File: config.mk
export PLATFORM = ihp-sg13g2
export DESIGN_NAME = hdmi_cfg_seq
export DESIGN_NICKNAME = d
export VERILOG_FILES = /design/src/rtl/hdmi_cfg_seq.sv
export SDC_FILE = /design/constraint.sdc
export NUM_CORES = 1
export LEC_CHECK = 0
export BUFFER_PORTS_ARGS = -buffer_cell sg13g2_buf_1
export CORE_ASPECT_RATIO = 0.7
export CORE_UTILIZATION = 60
export CTS_CLUSTER_DIAMETER = 200
export DETAILED_ROUTE_END_ITERATION = 12
export GPL_TIMING_DRIVEN = 0
export PLACE_DENSITY = 0.9
export SKIP_CTS_REPAIR_TIMING = 1
export SLEW_MARGIN = 20
export SYNTH_ARGS = -nofsm -noshare
export SYNTH_HDL_FRONTEND = slang
export SYNTH_SLANG_ARGS = --single-unit
File: constraint.sdc
create_clock -name clk -period 2.2 [get_ports clk]
set_input_delay 0.44 -clock clk [delete_from_list [all_inputs] [get_ports clk]]
set_output_delay 0.44 -clock clk [all_outputs]
set_load 0.005 [all_outputs]
File: src/rtl/hdmi_cfg_seq.sv
// Table-driven configuration sequencer for the SiI9134 HDMI transmitter.
// Walks a synchronous command ROM after a power-up wait. Each 25-bit entry is
// an I2C register write, a timed delay, a NOP or an end marker. Writes go to an
// external I2C byte-write master over a req/done handshake and are retried on
// NACK. cfg_done (gates video start) or cfg_err is raised and held at the end.
//
// Ports:
//   clk, rst           single clock, synchronous active-high reset
//   start              one-cycle (re)run pulse, honoured in IDLE/DONE/ERR only
//   tbl_addr/tbl_data  ROM address out, entry in (1-cycle read latency)
//                      entry: [24:23] op, [22:16] dev, [15:8] reg, [7:0] val
//   i2c_req            registered write request, held until i2c_done
//   i2c_dev/reg/wdata  write fields, stable while i2c_req is high
//   i2c_done/i2c_nack  transfer finished pulse / slave NACKed (with done)
//   busy               sequence in progress
//   cfg_done/cfg_err   terminal status, mutually exclusive
//   err_addr           table index of the entry that exhausted its retries
module hdmi_cfg_seq #(
    parameter int unsigned TBL_AW     = 6,
    parameter logic [19:0] PWRUP_CYC  = 20'd740000,
    parameter logic [15:0] TICK_CYC   = 16'd74,
    parameter int unsigned MAX_RETRY  = 3,
    parameter bit          AUTO_START = 1'b1
) (
    input  logic              clk,
    input  logic              rst,
    input  logic              start,
    output logic [TBL_AW-1:0] tbl_addr,
    input  logic [24:0]       tbl_data,
    output logic              i2c_req,
    output logic [6:0]        i2c_dev,
    output logic [7:0]        i2c_reg,
    output logic [7:0]        i2c_wdata,
    input  logic              i2c_done,
    input  logic              i2c_nack,
    output logic              busy,
    output logic              cfg_done,
    output logic              cfg_err,
    output logic [TBL_AW-1:0] err_addr
);

    localparam int unsigned RetryW = (MAX_RETRY > 0) ? $clog2(MAX_RETRY + 1) : 1;
    localparam logic [RetryW-1:0] MaxRetry = RetryW'(MAX_RETRY);

    typedef enum logic [1:0] {
        OpWrite = 2'b00,
        OpDelay = 2'b01,
        OpEnd   = 2'b10,
        OpNop   = 2'b11
    } op_e;

    typedef enum logic [3:0] {
        StIdle,
        StPwrup,
        StFetch,
        StDecode,
        StWrite,
        StWaitI2c,
        StDelay,
        StNext,
        StDone,
        StErr
    } state_e;

    state_e            state_q, state_d;
    logic [TBL_AW-1:0] addr_q, addr_d;
    logic [RetryW-1:0] retry_q, retry_d;
    logic              req_q, req_d;
    logic [6:0]        dev_q, dev_d;
    logic [7:0]        reg_q, reg_d;
    logic [7:0]        val_q, val_d;
    logic              done_q, done_d;
    logic              err_q, err_d;
    logic [TBL_AW-1:0] erra_q, erra_d;
    logic              auto_q, auto_d;
    logic [19:0]       pwr_q, pwr_d;
    logic [15:0]       tick_q, tick_d;
    logic [15:0]       cyc_q, cyc_d;

    op_e dec_op;
    assign dec_op = op_e'(tbl_data[24:23]);

    always_comb begin
        state_d = state_q;
        addr_d  = addr_q;
        retry_d = retry_q;
        req_d   = req_q;
        dev_d   = dev_q;
        reg_d   = reg_q;
        val_d   = val_q;
        done_d  = done_q;
        err_d   = err_q;
        erra_d  = erra_q;
        auto_d  = auto_q;
        pwr_d   = pwr_q;
        tick_d  = tick_q;
        cyc_d   = cyc_q;

        unique case (state_q)
            StIdle, StDone, StErr: begin
                // auto_q is only ever set while sitting in IDLE straight out of reset
                if (start || auto_q) begin
                    auto_d  = 1'b0;
                    done_d  = 1'b0;
                    err_d   = 1'b0;
                    erra_d  = '0;
                    retry_d = '0;
                    pwr_d   = PWRUP_CYC;
                    state_d = StPwrup;
                end
            end
            StPwrup: begin
                if (pwr_q <= 20'd1) begin
                    addr_d  = '0;
                    state_d = StFetch;
                end else begin
                    pwr_d = pwr_q - 20'd1;
                end
            end
            StFetch: begin
                state_d = StDecode;
            end
            StDecode: begin
                unique case (dec_op)
                    OpWrite: state_d = StWrite;
                    OpDelay: begin
                        if (tbl_data[15:0] == 16'd0) begin
                            state_d = StNext;
                        end else begin
                            tick_d  = tbl_data[15:0];
                            cyc_d   = TICK_CYC;
                            state_d = StDelay;
                        end
                    end
                    OpEnd: begin
                        done_d  = 1'b1;
                        state_d = StDone;
                    end
                    OpNop: state_d = StNext;
                endcase
            end
            StWrite: begin
                // tbl_addr has not moved since FETCH, so tbl_data still holds this entry
                dev_d   = tbl_data[22:16];
                reg_d   = tbl_data[15:8];
                val_d   = tbl_data[7:0];
                req_d   = 1'b1;
                state_d = StWaitI2c;
            end
            StWaitI2c: begin
                if (i2c_done) begin
                    req_d = 1'b0;
                    if (!i2c_nack) begin
                        retry_d = '0;
                        state_d = StNext;
                    end else if (retry_q < MaxRetry) begin
                        retry_d = retry_q + RetryW'(1);
                        state_d = StWrite;
                    end else begin
                        err_d   = 1'b1;
                        erra_d  = addr_q;
                        state_d = StErr;
                    end
                end
            end
            StDelay: begin
                // Inner counter runs TICK_CYC cycles per tick; total = ticks * TICK_CYC
                if (cyc_q <= 16'd1) begin
                    if (tick_q <= 16'd1) begin
                        state_d = StNext;
                    end else begin
                        tick_d = tick_q - 16'd1;
                        cyc_d  = TICK_CYC;
                    end
                end else begin
                    cyc_d = cyc_q - 16'd1;
                end
            end
            StNext: begin
                if (addr_q == {TBL_AW{1'b1}}) begin
                    done_d  = 1'b1;
                    state_d = StDone;
                end else begin
                    addr_d  = addr_q + TBL_AW'(1);
                    state_d = StFetch;
                end
            end
            default: state_d = StIdle;
        endcase
    end

    always_ff @(posedge clk) begin
        if (rst) begin
            state_q <= StIdle;
            addr_q  <= '0;
            retry_q <= '0;
            req_q   <= 1'b0;
            dev_q   <= '0;
            reg_q   <= '0;
            val_q   <= '0;
            done_q  <= 1'b0;
            err_q   <= 1'b0;
            erra_q  <= '0;
            auto_q  <= AUTO_START;
            pwr_q   <= '0;
            tick_q  <= '0;
            cyc_q   <= '0;
        end else begin
            state_q <= state_d;
            addr_q  <= addr_d;
            retry_q <= retry_d;
            req_q   <= req_d;
            dev_q   <= dev_d;
            reg_q   <= reg_d;
            val_q   <= val_d;
            done_q  <= done_d;
            err_q   <= err_d;
            erra_q  <= erra_d;
            auto_q  <= auto_d;
            pwr_q   <= pwr_d;
            tick_q  <= tick_d;
            cyc_q   <= cyc_d;
        end
    end

    assign tbl_addr  = addr_q;
    assign i2c_req   = req_q;
    assign i2c_dev   = dev_q;
    assign i2c_reg   = reg_q;
    assign i2c_wdata = val_q;
    assign cfg_done  = done_q;
    assign cfg_err   = err_q;
    assign err_addr  = erra_q;
    assign busy      = !(state_q inside {StIdle, StDone, StErr});

endmodule

File: ihp-sg13g2_excerpts/config.mk
# Some lines of ihp-sg13g2/config.mk
# The design's config.mk overrides what is set with ?=.
export DONT_USE_CELLS += \
sg13g2_lgcp_1 \
sg13g2_sighold \
sg13g2_slgcp_1 \
sg13g2_dfrbp_2
export CORE_MARGIN ?= 17.5
export PLACE_DENSITY ?= 0.65
export MIN_ROUTING_LAYER    ?= Metal2
export MAX_ROUTING_LAYER    ?= Metal5
File: ihp-sg13g2_excerpts/tech.lef
# Some lines of ihp-sg13g2/lef/sg13g2_tech.lef
LAYER Metal2
  TYPE ROUTING ;
  DIRECTION VERTICAL ;
  PITCH 0.48 ;
  WIDTH 0.20 ;
END Metal2
LAYER Metal3
  TYPE ROUTING ;
  DIRECTION HORIZONTAL ;
  PITCH 0.42 ;
  WIDTH 0.20 ;
END Metal3
LAYER Metal4
  TYPE ROUTING ;
  DIRECTION VERTICAL ;
  PITCH 0.48 ;
  WIDTH 0.20 ;
END Metal4
LAYER Metal5
  TYPE ROUTING ;
  DIRECTION HORIZONTAL ;
  PITCH 0.42 ;
  WIDTH 0.20 ;
END Metal5
# Some lines of ihp-sg13g2/lef/sg13g2_stdcell.lef
SITE CoreSite
  CLASS CORE ;
  SIZE 0.48 BY 3.78 ;
END CoreSite
File: ihp-sg13g2_excerpts/setRC.tcl
# Some lines of ihp-sg13g2/setRC.tcl
# Resistance in kohm and capacitance in pF, per um of wire. Final timing uses extracted values instead.
set_layer_rc -layer Metal2 -resistance 2.53519E-03 -capacitance 1.69121E-04
set_layer_rc -layer Metal3 -resistance 1.54329E-03 -capacitance 1.82832E-04
set_layer_rc -layer Metal4 -resistance 6.31424E-04 -capacitance 1.66454E-04
set_layer_rc -layer Metal5 -resistance 6.84051E-04 -capacitance 8.57431E-05
set_wire_rc -signal -resistance 2.07259E-03 -capacitance 1.73072E-04
set_wire_rc -clock -resistance 2.48603E-03 -capacitance 1.44812E-04
File: ihp-sg13g2_excerpts/cells.lib
/* Excerpt of the cell library that the flow read, with its values unchanged. It holds, for a
   selection of cell families, the type with the most total area after synthesis of run 1. It also
   covers part of the worst setup path after synthesis of run 1. Some of that path's arcs have their
   delay table, with only the index points near the path's slews and loads. Where several tables fit
   an arc's edges, the slowest sets its delay; tables that set no delay on this path are left out.
   Further tables are examples, with their first few index points only. Other cells, attributes and
   tables are omitted. */
/* ihp-sg13g2/lib/sg13g2_stdcell_typ_1p20V_25C.lib */
library (sg13g2_stdcell_typ_1p20V_25C) {
  delay_model : table_lookup;
  capacitive_load_unit (1,pf);
  leakage_power_unit : "1pW";
  time_unit : "1ns";
  voltage_unit : "1V";
  nom_temperature : 25;
  nom_voltage : 1.2;
  operating_conditions (sg13g2_stdcell_typ_1p20V_25C) {
    process : 1;
    temperature : 25;
    voltage : 1.2;
  }
  power_lut_template (POWER_7x7ds1) {
    variable_1 : input_transition_time;
    variable_2 : total_output_net_capacitance;
  }
  lu_table_template (TIMING_DELAY_7x7ds1) {
    variable_1 : input_net_transition;
    variable_2 : total_output_net_capacitance;
  }
  power_lut_template (passive_POWER_7x1ds1) {
    variable_1 : input_transition_time;
  }
  cell (sg13g2_a21oi_1) {
    area : 9.072;
    cell_leakage_power : 114.477;
    pin (Y) {
      direction : "output";
      function : "!((A1*A2)+B1)";
      timing () {
        related_pin : "A2";
        timing_sense : negative_unate;
        timing_type : combinational;
        cell_rise (TIMING_DELAY_7x7ds1) {
          index_1 ("0.0186, 0.0966, 0.174");
          index_2 ("0.001, 0.0234");
          values ( \
            "0.0549455, 0.186451", \
            "0.0831245, 0.219637", \
            "0.100136, 0.247476" \
          );
        }
      }
      internal_power () {
        related_pin : "B1";
        rise_power (POWER_7x7ds1) {
          index_1 ("0.0186, 0.0966");
          index_2 ("0.001, 0.0234, 0.039");
          values ( \
            "0.00220478, 0.00264468, 0.0026041", \
            "0.00214634, 0.00240001, 0.00244723" \
          );
        }
      }
    }
    pin (A1) {
      direction : "input";
      capacitance : 0.00301392;
    }
    pin (A2) {
      direction : "input";
      capacitance : 0.00304949;
    }
    pin (B1) {
      direction : "input";
      capacitance : 0.00287829;
    }
  }
  cell (sg13g2_a21oi_2) {
    area : 14.5152;
    pin (Y) {
      direction : "output";
      function : "!((A1*A2)+B1)";
      timing () {
        related_pin : "B1";
        timing_sense : negative_unate;
        timing_type : combinational;
        when : "(A1 * !A2)";
        cell_rise (TIMING_DELAY_7x7ds1) {
          index_1 ("0.0186, 0.0966");
          index_2 ("0.001, 0.0468, 0.078");
          values ( \
            "0.0401992, 0.177198, 0.267732", \
            "0.0660543, 0.212434, 0.303201" \
          );
        }
      }
    }
    pin (A1) {
      direction : "input";
      capacitance : 0.00581304;
    }
    pin (A2) {
      direction : "input";
      capacitance : 0.00608028;
    }
    pin (B1) {
      direction : "input";
      capacitance : 0.00564011;
    }
  }
  cell (sg13g2_and4_1) {
    area : 14.5152;
    pin (X) {
      direction : "output";
      function : "(A*B*C*D)";
      timing () {
        related_pin : "C";
        timing_sense : positive_unate;
        timing_type : combinational;
        cell_fall (TIMING_DELAY_7x7ds1) {
          index_1 ("0.0966, 0.174");
          index_2 ("0.001, 0.0234, 0.039");
          values ( \
            "0.111721, 0.171103, 0.206437", \
            "0.138432, 0.19938, 0.234746" \
          );
        }
      }
    }
    pin (A) {
      direction : "input";
      capacitance : 0.00236977;
    }
    pin (B) {
      direction : "input";
      capacitance : 0.00249579;
    }
    pin (C) {
      direction : "input";
      capacitance : 0.00249119;
    }
    pin (D) {
      direction : "input";
      capacitance : 0.00249915;
    }
  }
  cell (sg13g2_buf_2) {
    area : 9.072;
    pin (X) {
      direction : "output";
      function : "A";
      timing () {
        related_pin : "A";
        timing_sense : positive_unate;
        timing_type : combinational;
        cell_fall (TIMING_DELAY_7x7ds1) {
          index_1 ("0.0186, 0.0966");
          index_2 ("0.001, 0.0468");
          values ( \
            "0.0610477, 0.122568", \
            "0.0973287, 0.160149" \
          );
        }
      }
    }
    pin (A) {
      direction : "input";
      capacitance : 0.00261926;
    }
  }
  cell (sg13g2_dfrbpq_1) {
    area : 48.9888;
    cell_leakage_power : 510.516;
    pin (Q) {
      direction : "output";
      function : "IQ";
    }
    pin (CLK) {
      direction : "input";
      capacitance : 0.00276968;
      internal_power () {
        rise_power (passive_POWER_7x1ds1) {
          index_1 ("0.0186, 0.0966, 0.174");
          values ( \
            "0.0110468, 0.0106605, 0.0106869" \
          );
        }
      }
    }
    pin (D) {
      direction : "input";
      capacitance : 0.00141962;
    }
    pin (RESET_B) {
      direction : "input";
      capacitance : 0.00508666;
    }
    ff (IQ,IQN) {
      clear : "RESET_B'";
      clocked_on : "CLK";
      next_state : "D";
    }
  }
  cell (sg13g2_nand2_1) {
    area : 7.2576;
    cell_leakage_power : 81.2456;
    pin (Y) {
      direction : "output";
      function : "!(A*B)";
    }
    pin (A) {
      direction : "input";
      capacitance : 0.00288593;
    }
    pin (B) {
      direction : "input";
      capacitance : 0.00297812;
    }
  }
  cell (sg13g2_nand4_1) {
    area : 10.8864;
    pin (Y) {
      direction : "output";
      function : "!(A*B*C*D)";
      timing () {
        related_pin : "D";
        timing_sense : negative_unate;
        timing_type : combinational;
        cell_fall (TIMING_DELAY_7x7ds1) {
          index_1 ("0.0966, 0.174");
          index_2 ("0.001, 0.0234, 0.039");
          values ( \
            "0.108794, 0.289985, 0.412895", \
            "0.1265, 0.313436, 0.436884" \
          );
        }
      }
    }
    pin (A) {
      direction : "input";
      capacitance : 0.00287103;
    }
    pin (B) {
      direction : "input";
      capacitance : 0.00301034;
    }
    pin (C) {
      direction : "input";
      capacitance : 0.00302907;
    }
    pin (D) {
      direction : "input";
      capacitance : 0.00299934;
    }
  }
  cell (sg13g2_nor4_1) {
    area : 10.8864;
    pin (Y) {
      direction : "output";
      function : "!(A+B+C+D)";
      timing () {
        related_pin : "A";
        timing_sense : negative_unate;
        timing_type : combinational;
        cell_rise (TIMING_DELAY_7x7ds1) {
          index_1 ("0.0186, 0.0966");
          index_2 ("0.001, 0.0234, 0.039");
          values ( \
            "0.11587, 0.382602, 0.56597", \
            "0.141161, 0.408673, 0.592505" \
          );
        }
      }
    }
    pin (A) {
      direction : "input";
      capacitance : 0.00298675;
    }
    pin (B) {
      direction : "input";
      capacitance : 0.003003;
    }
    pin (C) {
      direction : "input";
      capacitance : 0.00297233;
    }
    pin (D) {
      direction : "input";
      capacitance : 0.00283259;
    }
  }
  cell (sg13g2_o21ai_1) {
    area : 9.072;
    pin (Y) {
      direction : "output";
      function : "!((A1+A2)*B1)";
      timing () {
        related_pin : "A1";
        timing_sense : negative_unate;
        timing_type : combinational;
        cell_fall (TIMING_DELAY_7x7ds1) {
          index_1 ("0.0186, 0.0966");
          index_2 ("0.001, 0.0234");
          values ( \
            "0.0463427, 0.141384", \
            "0.0732122, 0.176555" \
          );
        }
      }
    }
    pin (A1) {
      direction : "input";
      capacitance : 0.00337155;
    }
    pin (A2) {
      direction : "input";
      capacitance : 0.0033406;
    }
    pin (B1) {
      direction : "input";
      capacitance : 0.00320963;
    }
  }
}
* After elaboration in Yosys (flattened, before gate mapping)
Index checks and enable logic that the tools add are counted.
Storage, ports and cells: register bits 97, latch bits 0, memory bits (writable) 0, memory bits (read-only) 0, output and inout port bits 39, word-level logic and storage cells 122, memories 0
Operators by class: $add $sub $neg 5, $mul 0, divide/modulo/power cells 0, $lt $le $gt $ge 4, eq/ne operators 29, shifts and indexed selects 0, mux-type cells 47, bitwise operators 0, reduce and logical (&&, ||, !) cells 23
Operators with widths (number):
- $mux W16 | 8
- $pmux W16 S2 | 2
- $mux W20 | 2
- $pmux W20 S2 | 1
- $mux W6 | 6
- $le A16 B1 Y1 const B | 2
- $mux W4 | 8
- $pmux W4 S8 | 1
- $sub A16 B1 Y16 const B | 2
- $ne A2 B2 Y1 const B | 14
- $pmux W6 S2 | 2
- $le A20 B1 Y1 const B | 1
- $sub A20 B1 Y20 const B | 1
- $eq A4 B3 Y1 const B | 4
- $logic_not A16 Y1 | 1
- $pmux W4 S4 | 1
- $reduce_and A5 Y1 | 3
- $reduce_and A4 Y1 | 3
- $reduce_bool A2 Y1 | 5
- $eq A4 B2 Y1 const B | 2
- $eq A4 B4 Y1 const B | 2
- $mux W1 | 8
- $mux W2 | 4
- $add A6 B1 Y6 const B | 1
- other kinds (18) | 24

* Longest topological paths before layout
Gate-level depths: netlist of run 1.
word-level depth 5, gate-level depth with buffers 10, gate-level depth less buffers 6

* Worst setup path after synthesis of run 1
No wires, ideal clock.
path kind in2reg, from in tbl_data[11], to reg cyc_q[11], data arrival time 1350 ps, required time 2074 ps, path slack 724 ps, cell stages on the path 8, buffers on the path 2, path through nor4_1 nand4_1 and4_1 buf_2 a21oi_2 buf_4 o21ai_1 a21oi_1
Between the ends: longest elaborated chain between the ends 3
RTL lines:
- from (decl) | RTL line 29 | input logic [24:0] tbl_data,
- $logic_not A16 Y1 | RTL line 127 | if (tbl_data[15:0] == 16'd0) begin
- $ne A2 B2 Y1 (no source line)
- $reduce_and A4 Y1 (no source line)
- to (signal assigned) | RTL line 222 | cyc_q <= cyc_d;
- to (decl) | RTL line 78 | logic [15:0] cyc_q, cyc_d;
Every way passes these cells. A chain may end at the register's enable or synchronous reset.

* Worst setup path in the final report of run 1
from in tbl_data[1], to reg cyc_q[8]
The elaborated chain is that of the path after synthesis.

* Use of the excerpt's cells after synthesis of run 1
Instances and area:
- dfrbpq_1 | number 97, area of all instances 4751.9 um^2
- a21oi_1 | number 104, area of all instances 943.5 um^2
- nand2_1 | number 80, area of all instances 580.6 um^2
- o21ai_1 | number 62, area of all instances 562.5 um^2
- nor4_1 | number 14, area of all instances 152.4 um^2
- nand4_1 | number 8, area of all instances 87.1 um^2
- buf_2 | number 9, area of all instances 81.6 um^2
- and4_1 | number 4, area of all instances 58.1 um^2
- a21oi_2 | number 2, area of all instances 29.0 um^2
- types not in the excerpt (25) | number 252, area of all instances 2456.2 um^2
- all cells | number 632, area of all instances 9702.9 um^2

* Worst setup path after synthesis of run 1, arc by arc
No wires, ideal clock.
Start of the path: path kind in2reg, arrival at the input port 0.4400 ns
Arc by arc:
- nor4_1 | pins A to Y, edge in and out fall to rise, input transition 0.0000 ns, fanout 1, load capacitance 0.0031 pF, cell delay 0.1351 ns, arrival at the output 0.5751 ns
- nand4_1 | pins D to Y, edge in and out rise to fall, input transition 0.1148 ns, fanout 3, load capacitance 0.0082 pF, cell delay 0.1719 ns, arrival at the output 0.7469 ns
- and4_1 | pins C to X, edge in and out fall to fall, input transition 0.1365 ns, fanout 1, load capacitance 0.0026 pF, cell delay 0.1297 ns, arrival at the output 0.8767 ns
- buf_2 | pins A to X, edge in and out fall to fall, input transition 0.0251 ns, fanout 5, load capacitance 0.0177 pF, cell delay 0.0865 ns, arrival at the output 0.9632 ns
- a21oi_2 | pins B1 to Y, edge in and out fall to rise, input transition 0.0401 ns, fanout 7, load capacitance 0.0209 pF, cell delay 0.1079 ns, arrival at the output 1.0711 ns
- buf_4 | pins A to X, edge in and out rise to rise, input transition 0.1160 ns, fanout 10, load capacitance 0.0323 pF, cell delay 0.1462 ns, arrival at the output 1.2173 ns
- o21ai_1 | pins A1 to Y, edge in and out rise to fall, input transition 0.0523 ns, fanout 1, load capacitance 0.0030 pF, cell delay 0.0668 ns, arrival at the output 1.2840 ns
- a21oi_1 | pins A2 to Y, edge in and out fall to rise, input transition 0.0414 ns, fanout 1, load capacitance 0.0014 pF, cell delay 0.0656 ns, arrival at the output 1.3496 ns
End of the path: data arrival time 1.3496 ns, required time 2.0738 ns, path slack 0.7242 ns

==> flow_summary.toml, run 1 <==
[outcome]
status = "finished, violations left"
violations = "fanout limit"

[timing]
drv_slew = 0
rsz0062_at_grt = "false"
clock_skew_ns = 0.00771
fmax_mhz = 530
finalCritPeriodShare_pct = 85.8
max-slew-margin-rel_pct = 81.4
finalSetupTns_ns = 0
finalHoldViolCount = 0
tightest_slew_ns = 0.467
drv_fanout = 1
min_period_ns = 1.89
setup_viol = 0

[drt]
drc_errors = 0
first_iter_violations = 454
wl_metal3_mm = 9.86
routed_wl_mm = 20.9
vias = 5290
viasPerCell = 6.17
wl_per_cell_microns = 24.4
wl_metal2_mm = 9.86
dr.pass1.iters = 5
wl_metal4_mm = 1.13
ant_nets = 0

[job]
drv_cap = 0

[pwr]
p_switching_mw = 1.37
switching_share_pct = 24.7
leakage_nw = 301
combPwrFrac_pct = 20.9
cellPowerDensity_mw_per_mm2 = 466
intPower_mw = 4.19
seqPwrFrac_pct = 49.3
vdd_drop_max_mv = 7.36
p_clk_share_pct = 29.8

[floorplan]
ioPinCount = 69
die_h_microns = 141
fp.dieW_microns = 187
n_tap_cell = 0
die_area_sq_mm = 0.0264
num_rows = 27
initial_core_util_pct = 62.7
core_region_area_sq_mm = 0.0155

[critical_path]
crit_family = "simple AND/OR/NAND/NOR gates"
cp_num_cells = 10
crit_arrival_ns = 2.05
critical_path_class = "in2reg"
slowest_stage = "nand4_1"
worst_ep_required_time_ns = 2.36
critPathBufInv = 4
rr_endpoint = "tick_q[10]"
cp_common_cell = "buf_1"
worstReg2RegStart = "state_q[1]"
path_cells = "buf_1 -> nor4_1 -> nand4_1 -> and4_1 -> buf_2 -> a21oi_2 -> buf_4 -> buf_1 -> o21ai_1 -> a21oi_1"
worstPathMaxFanout = 8
reg2reg_depth = 11
rrSetupSlack_ns = 0.36
start_kind = "input pin"
cp_slowest_stage_delay_ns = 0.31
crit_path_end_kind = "flop"

[cells_and_area]
top_register = "pwr_q"
nets = 875
post-route-util_pct = 77.1
reg_top3 = "pwr_q: 20 flops, cyc_q: 16 flops, tick_q: 16 flops"
area_growth_pct = 23.1
layout-drive-gt1-share_pct = 5.48
antenna_cells = 0
largest_reg_flops = 20

[cts]
cts_buffers = 17
tritoncts = "built"
cts-root-buf = "buf_8"
clkTransAtPathRegs_ns = 0.03
clk_latency_ns = 0.30
htree_levels = 4
clock_path_buffers = 2
cts.sinks = 97

[synth]
mappedNetlistArea_sq_mm = 0.00970
synth_top_cell_by_area = "dfrbpq_1"
synth.distinct_cells = 34
seq_area_frac_synth_pct = 49.0
synth_top_cells_by_area = "dfrbpq_1 (49%), a21oi_1 (9.7%), nand2_1 (6.0%)"
syn_inst = 632
avgSynthCellArea_sq_um = 15.4
yosysWarnings = 1
synth_seq_cells = 97
synth_top_area_share_pct = 49.0

[hold_path]
hold_path_end = "cyc_q[15]"
hold_depth = 1
min_path_type = "reg2reg"
hp-start = "cyc_q[15]"

[grt]
track_usage_pct = 10.9
antenna_found_initial = 0
grt_max_degree = 17
grt_pass1_wl_mm = 33.1
globalRouteOverflowTotal = 0
grt_pass1_vias = 5161

[placed_design]
io_buffers = 67
dp_hpwl_mm = 16.0
gp_congestion = 0.560
-- per-stage QoR --
stage | hold slack (ns) | cell area (sq um) | worst slack, ns | std cells | power [mW]
floorplan | 0.259 | 10400 | 0.724 | 728 | 3.56
global placement | 0.272 | 10900 | 0.316 | 795 | 3.79
detailed placement | 0.274 | 11100 | 0.0905 | 826 | 3.87
CTS | 0.282 | 11900 | 0.407 | 858 | 5.55
global route | 0.304 | 11900 | 0.251 | 858 | 5.79
finish | 0.282 | 11900 | 0.312 | 858 | 5.56
-- worst reg2reg max path, stage delays in order (launching register included) --
cell and delay, ns:
dfrbpq_1 0.17, buf_4 0.09, buf_1 0.17, nand2_1 0.19
nor3_2 0.19, and4_1 0.20, buf_2 0.10, a21oi_1 0.06
buf_4 0.11, buf_1 0.17, o21ai_1 0.16, a21oi_1 0.11
-- logic make-up after synthesis --
kind of cell,synth area share (%)
AND/OR/NAND/NOR,24.9
multiplexers,0.935
flip-flops,49.0
buffers and inverters,5.25
AO/OA/AOI/OAI,18.9
other,0.0748
XOR/XNOR,1.05
-- area by class of cell --
type / count / area, sq um
buffer: 44 / 417
sequential: 97 / 4750
tie: 97 / 704
fill: 617 / 3540
inverter: 17 / 92.5
clock buffer: 17 / 749
multi-input combinational: 473 / 4430
timing repair buffer: 98 / 711
clock inverter: 15 / 81.6
-- placed cells by master, fill, tap and decap left out, types with 2 or more instances in the layout --
master / n
buf_1: 126
a21oi_1: 104
dfrbpq_1: 97
tiehi: 97
nand2_1: 80
o21ai_1: 62
nor2_1: 60
inv_1: 32
nand3_1: 17
buf_16: 17
nor4_1: 14
and2_1: 14
a22oi_1: 14
nor3_1: 13
or2_1: 11
nand2b_1: 10
buf_2: 9
a21o_1: 9
nor2b_1: 8
nand4_1: 8
nand3b_1: 7
buf_4: 6
nor4_2: 6
or3_1: 5
mux2_1: 5
nor3_2: 4
and4_1: 4
and3_1: 4
xnor2_1: 4
xor2_1: 3
a21oi_2: 2
a221oi_1: 2
nor2_2: 2
-- Yosys cell counts (all sizes together) --
master,instances
xnor2,4
o21ai,62
mux2,5
tiehi,1
or3,5
nand3,17
and4,4
or2,11
a21oi,106
dfrbpq,97
nand2,80
nor2,62
and3,4
nand3b,7
nor4,20
nand2b,10
inv,17
nand4,8
a22oi,14
a21o,9
a221oi,2
nor3,17
nor2b,8
buf,44
xor2,3
or4,1
and2,14
-- how the worst max path moves through the flow --
| stage | start | endpoint | slack, ns |
|---|---|---|---|
| 2_1_floorplan | tbl_data[11] | cyc_q[11] | 0.72 |
| 3_3_place_gp | tbl_data[1] | cyc_q[8] | 0.32 |
| 3_5_place_dp | tbl_data[1] | cyc_q[8] | 0.09 |
| 4_1_cts | tbl_data[1] | cyc_q[8] | 0.41 |
| 5_1_grt | state_q[1] | cyc_q[11] | 0.25 |
| 6_report | tbl_data[1] | cyc_q[8] | 0.31 |
-- power by group through the flow --
| stage | logic [mW] | registers, mW | clock network (mW) |
|---|---|---|---|
| 3_3_place_gp | 1.04 | 2.75 | 0 |
| 4_1_cts | 1.13 | 2.74 | 1.68 |
| 3_5_place_dp | 1.11 | 2.76 | 0 |
| 5_1_grt | 1.28 | 2.76 | 1.76 |
| 6_report | 1.16 | 2.74 | 1.66 |
| 2_1_floorplan | 0.823 | 2.74 | 0 |
-- metal layers --
layer	global-route usage [%]	up-vias	part of all wire, %
Metal5	0	-	0.25
Metal4	0.340	14	5.4
Metal1	-	2624	-
Metal3	18.1	258	47
Metal2	26.1	2394	47
(Power assumes the default switching activity.)
==> inputs of run 2 (changes only) <==
--- a/config.mk
+++ b/config.mk
@@ -7,11 +7,11 @@
 export LEC_CHECK = 0
 export BUFFER_PORTS_ARGS = -buffer_cell sg13g2_buf_1
 export CORE_ASPECT_RATIO = 0.7
-export CORE_UTILIZATION = 60
+export CORE_UTILIZATION = 43
 export CTS_CLUSTER_DIAMETER = 200
 export DETAILED_ROUTE_END_ITERATION = 12
 export GPL_TIMING_DRIVEN = 0
-export PLACE_DENSITY = 0.9
+export PLACE_DENSITY = 0.69
 export SKIP_CTS_REPAIR_TIMING = 1
 export SLEW_MARGIN = 20
 export SYNTH_ARGS = -nofsm -noshare
==> run 2 against run 1 <==
  * The flow still finishes with violations (fanout limit)
  * First-iteration DRC count decreased by 25%
  * Critical endpoint is now cyc_q[13]
  * Utilization is 22 points lower
  * Via count down 4.2%
  * Clock skew fell by 0.0018 ns
  * Register-to-register slack gained 0.04 ns
  * Non-clock buffer count is the same
  * Die area is 30% higher
  * Flip-flop and latch count unchanged
  * Clock-buffer cell count stayed put
  * Largest cell class unchanged
  * Setup slack gained 0.085 ns
  * Cell count is the same
==> flow_summary.toml, run 2 (synthesized netlist as in run 1, its figures left out) <==
[pwr]
cellPowerDensity_mw_per_mm2 = 465
power_mw = 5.55
leakage_nw = 667
vdd_drop_max_mv = 9.65

[timing]
setup_viol = 0
finalHoldViolCount = 0
clock_skew_ns = 0.00595
drv_slew = 0
finalSetupTns_ns = 0
max-slew-margin-rel_pct = 85.0
fmax_mhz = 555
rsz0062_at_grt = "false"
min_period_ns = 1.80
tightest_slew_ns = 0.375
finalCritPeriodShare_pct = 82.0
holdWs_ns = 0.280
drv_fanout = 1

[hold_path]
hp-start = "cyc_q[15]"
min_path_type = "reg2reg"
hold_depth = 1
hold_path_end = "cyc_q[15]"

[grt]
grt_max_degree = 17
grt_pass1_vias = 5182
track_usage_pct = 8.25
grt_pass1_wl_mm = 33.1
globalRouteOverflowTotal = 0
antenna_found_initial = 0

[placed_design]
dp_hpwl_mm = 16.5
gp_congestion = 0.537
io_buffers = 67
place_inst = 826

[floorplan]
fp.dieW_microns = 215
initial_core_util_pct = 44.8
ioPinCount = 69
die_area_sq_mm = 0.0345
die_h_microns = 161
core_region_area_sq_mm = 0.0217
n_tap_cell = 0
num_rows = 32

[critical_path]
worstPathMaxFanout = 8
rr_endpoint = "cyc_q[8]"
critical_path_class = "in2reg"
cp_common_cell = "buf_1"
worst_ep_required_time_ns = 2.36
crit_arrival_ns = 1.97
path_cells = "buf_1 -> nor4_1 -> nand4_1 -> and4_1 -> buf_2 -> a21oi_2 -> buf_4 -> buf_1 -> o21ai_1 -> a21oi_1"
start_kind = "input pin"
cp_slowest_stage_delay_ns = 0.27
rrSetupSlack_ns = 0.40
slowest_stage = "nand4_1"
worstReg2RegStart = "state_q[0]"
reg2reg_depth = 11
crit_path_end_kind = "flop"

[cts]
cts_buffers = 17
clock_path_buffers = 2
cts.sinks = 97
cts-root-buf = "buf_8"
tritoncts = "built"
htree_levels = 4
clkTransAtPathRegs_ns = 0.03
clk_latency_ns = 0.30

[cells_and_area]
fill_cells = 1214
post-route-util_pct = 55.1
antenna_cells = 0
layout_common_cells = "buf_1 (126), a21oi_1 (104), dfrbpq_1 (97), tiehi (97), nand2_1 (80)"
layout-drive-gt1-share_pct = 5.48
finalNonFillerCells = 858
area_growth_pct = 23.1
top_register = "pwr_q"
largest_reg_flops = 20
nets = 875
reg_top3 = "pwr_q: 20 flops, cyc_q: 16 flops, tick_q: 16 flops"
final_common_cell = "buf_1"

[drt]
dr.pass1.iters = 4
drc_errors = 0
routed_wl_mm = 20.7
vias = 5070
wl_per_cell_microns = 24.2
viasPerCell = 5.91
ant_nets = 0
first_iter_violations = 342

[job]
drv_cap = 0

[outcome]
violations = "fanout limit"
status = "finished, violations left"
[run 2: cell counts in the layout (fill, tap and decap cells not counted)]
No cell type changed its count.
[run 2: worst max-delay path by stage]
stage,start,endpoint,slack (ns),depth (start not counted)
5_1_grt,tbl_data[9],cyc_q[7],0.22,10
2_1_floorplan,tbl_data[11],cyc_q[11],0.72,8
6_report,tbl_data[9],cyc_q[13],0.40,10
4_1_cts,tbl_data[9],cyc_q[8],0.38,10
3_3_place_gp,tbl_data[9],cyc_q[8],0.30,9
3_5_place_dp,tbl_data[9],cyc_q[8],0.1,10
[run 2: per-stage QoR]
step           setup WS, ns  cell area, sq um
6_report              0.397             11900
2_1_floorplan         0.724             10400
4_1_cts               0.383             11900
3_3_place_gp          0.300             10900
3_5_place_dp         0.0984             11100
5_1_grt               0.219             11900
[run 2: final cells by class]
class	count	area [sq um]	share of cell area [%]
clock buffers	17	749	6.27
plain buffers	44	417	3.49
inverters	17	92.5	0.775
tie cells	97	704	5.89
repair buffers	98	711	5.96
clock inverters	15	81.6	0.684
multi-input cells	473	4430	37.1
flip-flops and latches	97	4750	39.8
[run 2: metal layers]
layer	vias to the layer above	GRT usage [%]	wire length (microns)
Metal1	2621	-	-
Metal2	2331	18.1	9640
Metal3	115	15.0	10600
Metal4	3	0	523
Metal5	-	0	8
[run 2: report_power, final]
group	total (mW)	switching (mW)	internal (mW)
Combinational	1.14	0.713	0.432
Sequential	2.74	0.0896	2.65
Clock	1.67	0.558	1.11
Total	5.55	1.36	4.19
[run 2: critical path: cells and delay by family]
family                 cells  cell delay, ns
AO/OA/AOI/OAI              3            0.35
buffers and inverters      4            0.54
AND/OR/NAND/NOR            3            0.62
==> inputs of run 3 (changes only) <==
--- a/config.mk
+++ b/config.mk
@@ -11,7 +11,7 @@
 export CTS_CLUSTER_DIAMETER = 200
 export DETAILED_ROUTE_END_ITERATION = 12
 export GPL_TIMING_DRIVEN = 0
-export PLACE_DENSITY = 0.69
+export PLACE_DENSITY = 0.71
 export SKIP_CTS_REPAIR_TIMING = 1
 export SLEW_MARGIN = 20
 export SYNTH_ARGS = -nofsm -noshare
==> constraint.sdc (replaced) <==
create_clock -name clk -period 1.5 [get_ports clk]
set_input_delay 0.3 -clock clk [delete_from_list [all_inputs] [get_ports clk]]
set_output_delay 0.3 -clock clk [all_outputs]
set_load 0.005 [all_outputs]
==> run 3 against run 2 <==
  * The flow still finishes with violations (fanout limit)
  * Sequential share of layout area shrank 2.3 points
  * Utilization grew 3.5 points
  * Clock power grew 47%
  * Clock skew grew 0.00067 ns
  * Via count grew 5.7%
  * First-iteration DRC count grew 13%
  * Cell count grew 5.1%
  * Setup slack lost 0.37 ns
  * Routed wire length grew 7.8%
  * Critical path depth grew 2
==> flow_summary.toml, run 3 (synthesized netlist as in run 1, its figures left out) <==
[drt]
wl_per_cell_microns = 24.8
ant_nets = 0
vias = 5360
dr.pass1.iters = 5
drc_errors = 0
viasPerCell = 5.94
routed_wl_mm = 22.4
first_iter_violations = 387

[floorplan]
ioPinCount = 69
core_region_area_sq_mm = 0.0217
fp.dieW_microns = 215
n_tap_cell = 0
die_area_sq_mm = 0.0345
num_rows = 32
initial_core_util_pct = 44.8
die_h_microns = 161

[placed_design]
gp_congestion = 0.540
io_buffers = 67
dp_hpwl_mm = 16.6

[timing]
finalHoldViolCount = 0
drv_fanout = 1
min_period_ns = 1.48
tightest_slew_ns = 0.335
finalSetupTns_ns = 0
max-slew-margin-rel_pct = 86.6
setup_viol = 0
drv_slew = 0
holdWs_ns = 0.171
fmax_mhz = 678
finalCritPeriodShare_pct = 98.4
rsz0062_at_grt = "true"
clock_skew_ns = 0.00662

[cells_and_area]
area_growth_pct = 30.9
layout_common_cells = "buf_1 (147), tiehi (97), a21oi_1 (95), dfrbpq_1 (92), nand2_1 (70)"
top_register = "pwr_q"
antenna_cells = 0
largest_reg_flops = 20
layout-drive-gt1-share_pct = 12.1
post-route-util_pct = 58.6
nets = 919
final_common_cell = "buf_1"
reg_top3 = "pwr_q: 20 flops, cyc_q: 16 flops, tick_q: 16 flops"

[grt]
grt_pass1_vias = 5217
antenna_found_initial = 0
globalRouteOverflowTotal = 0
grt_max_degree = 17
track_usage_pct = 8.46
grt_pass1_wl_mm = 33.9

[critical_path]
start_kind = "flop"
worstPathMaxFanout = 8
crit_arrival_ns = 1.65
worst_ep_required_time_ns = 1.67
crit_path_end_kind = "flop"
critical_path_class = "reg2reg"

[cts]
cts_buffers = 17
clk_latency_ns = 0.30
clkTransAtPathRegs_ns = 0.03
cts.sinks = 97
tritoncts = "built"
cts-root-buf = "buf_8"
htree_levels = 4
clock_path_buffers = 2

[outcome]
violations = "fanout limit"
status = "finished, violations left"

[pwr]
cellPowerDensity_mw_per_mm2 = 665
vdd_drop_max_mv = 10.2
leakage_nw = 628

[job]
drv_cap = 0

[hold_path]
min_path_type = "in2reg"
-- run 3: cell count changes in the layout (fill, tap and decap cells not counted), sizes merged --
cell,change
buf,+44
-- run 3: final cells by class --
| type | count | area, sq um |
|---|---|---|
| buffer | 40 | 435 |
| clock buffer | 17 | 749 |
| clock inverter | 15 | 81.6 |
| fill | 1181 | 8960 |
| inverter | 17 | 92.5 |
| multi-input combinational | 473 | 4600 |
| sequential | 97 | 4760 |
| tie | 97 | 704 |
| timing repair buffer | 146 | 1270 |
-- run 3: worst paths after layout --
kind	endpoint	start	slack, ns	depth (start not counted)
max	tick_q[0]	state_q[0]	0.02	12
min	i2c_dev[3]	tbl_data[19]	0.17	3
max reg2reg	tick_q[0]	state_q[0]	0.02	12
min reg2reg	cyc_q[15]	cyc_q[15]	0.28	1
-- run 3: power breakdown --
part / internal [mW] / switching, mW
Clock: 1.63 / 0.828
Combinational: 0.833 / 1.13
Sequential: 3.89 / 0.146
Total: 6.35 / 2.10
-- run 3: worst max-delay path, stage by stage (launching register included) --
cell and delay, ns:
dfrbpq_1 0.17, buf_4 0.09, buf_4 0.12, nand2_2 0.07, nor3_2 0.14, buf_1 0.11
buf_2 0.09, nand4_1 0.14, o21ai_1 0.08, buf_2 0.11, buf_2 0.08, mux2_1 0.10
a21oi_2 0.06
-- run 3: metrics by stage --
stage          cell area, sq um  instances  total power, mW  setup WS, ns
3_3_place_gp              10900        795             5.59        -0.253
2_1_floorplan             10400        728             5.22         0.164
4_1_cts                   11900        858             8.16        -0.306
5_1_grt                   12700        902             8.82       -0.0603
3_5_place_dp              11100        826             5.69        -0.418
6_report                  12700        902             8.45        0.0247
-- run 3: metal layers --
metal / track usage (%) / wire length (microns) / vias up
Metal1: - / - / 2712
Metal2: 19.1 / 10400 / 2437
Metal3: 15.0 / 11000 / 205
Metal4: 0.0127 / 936 / 6
Metal5: 0 / 72 / -
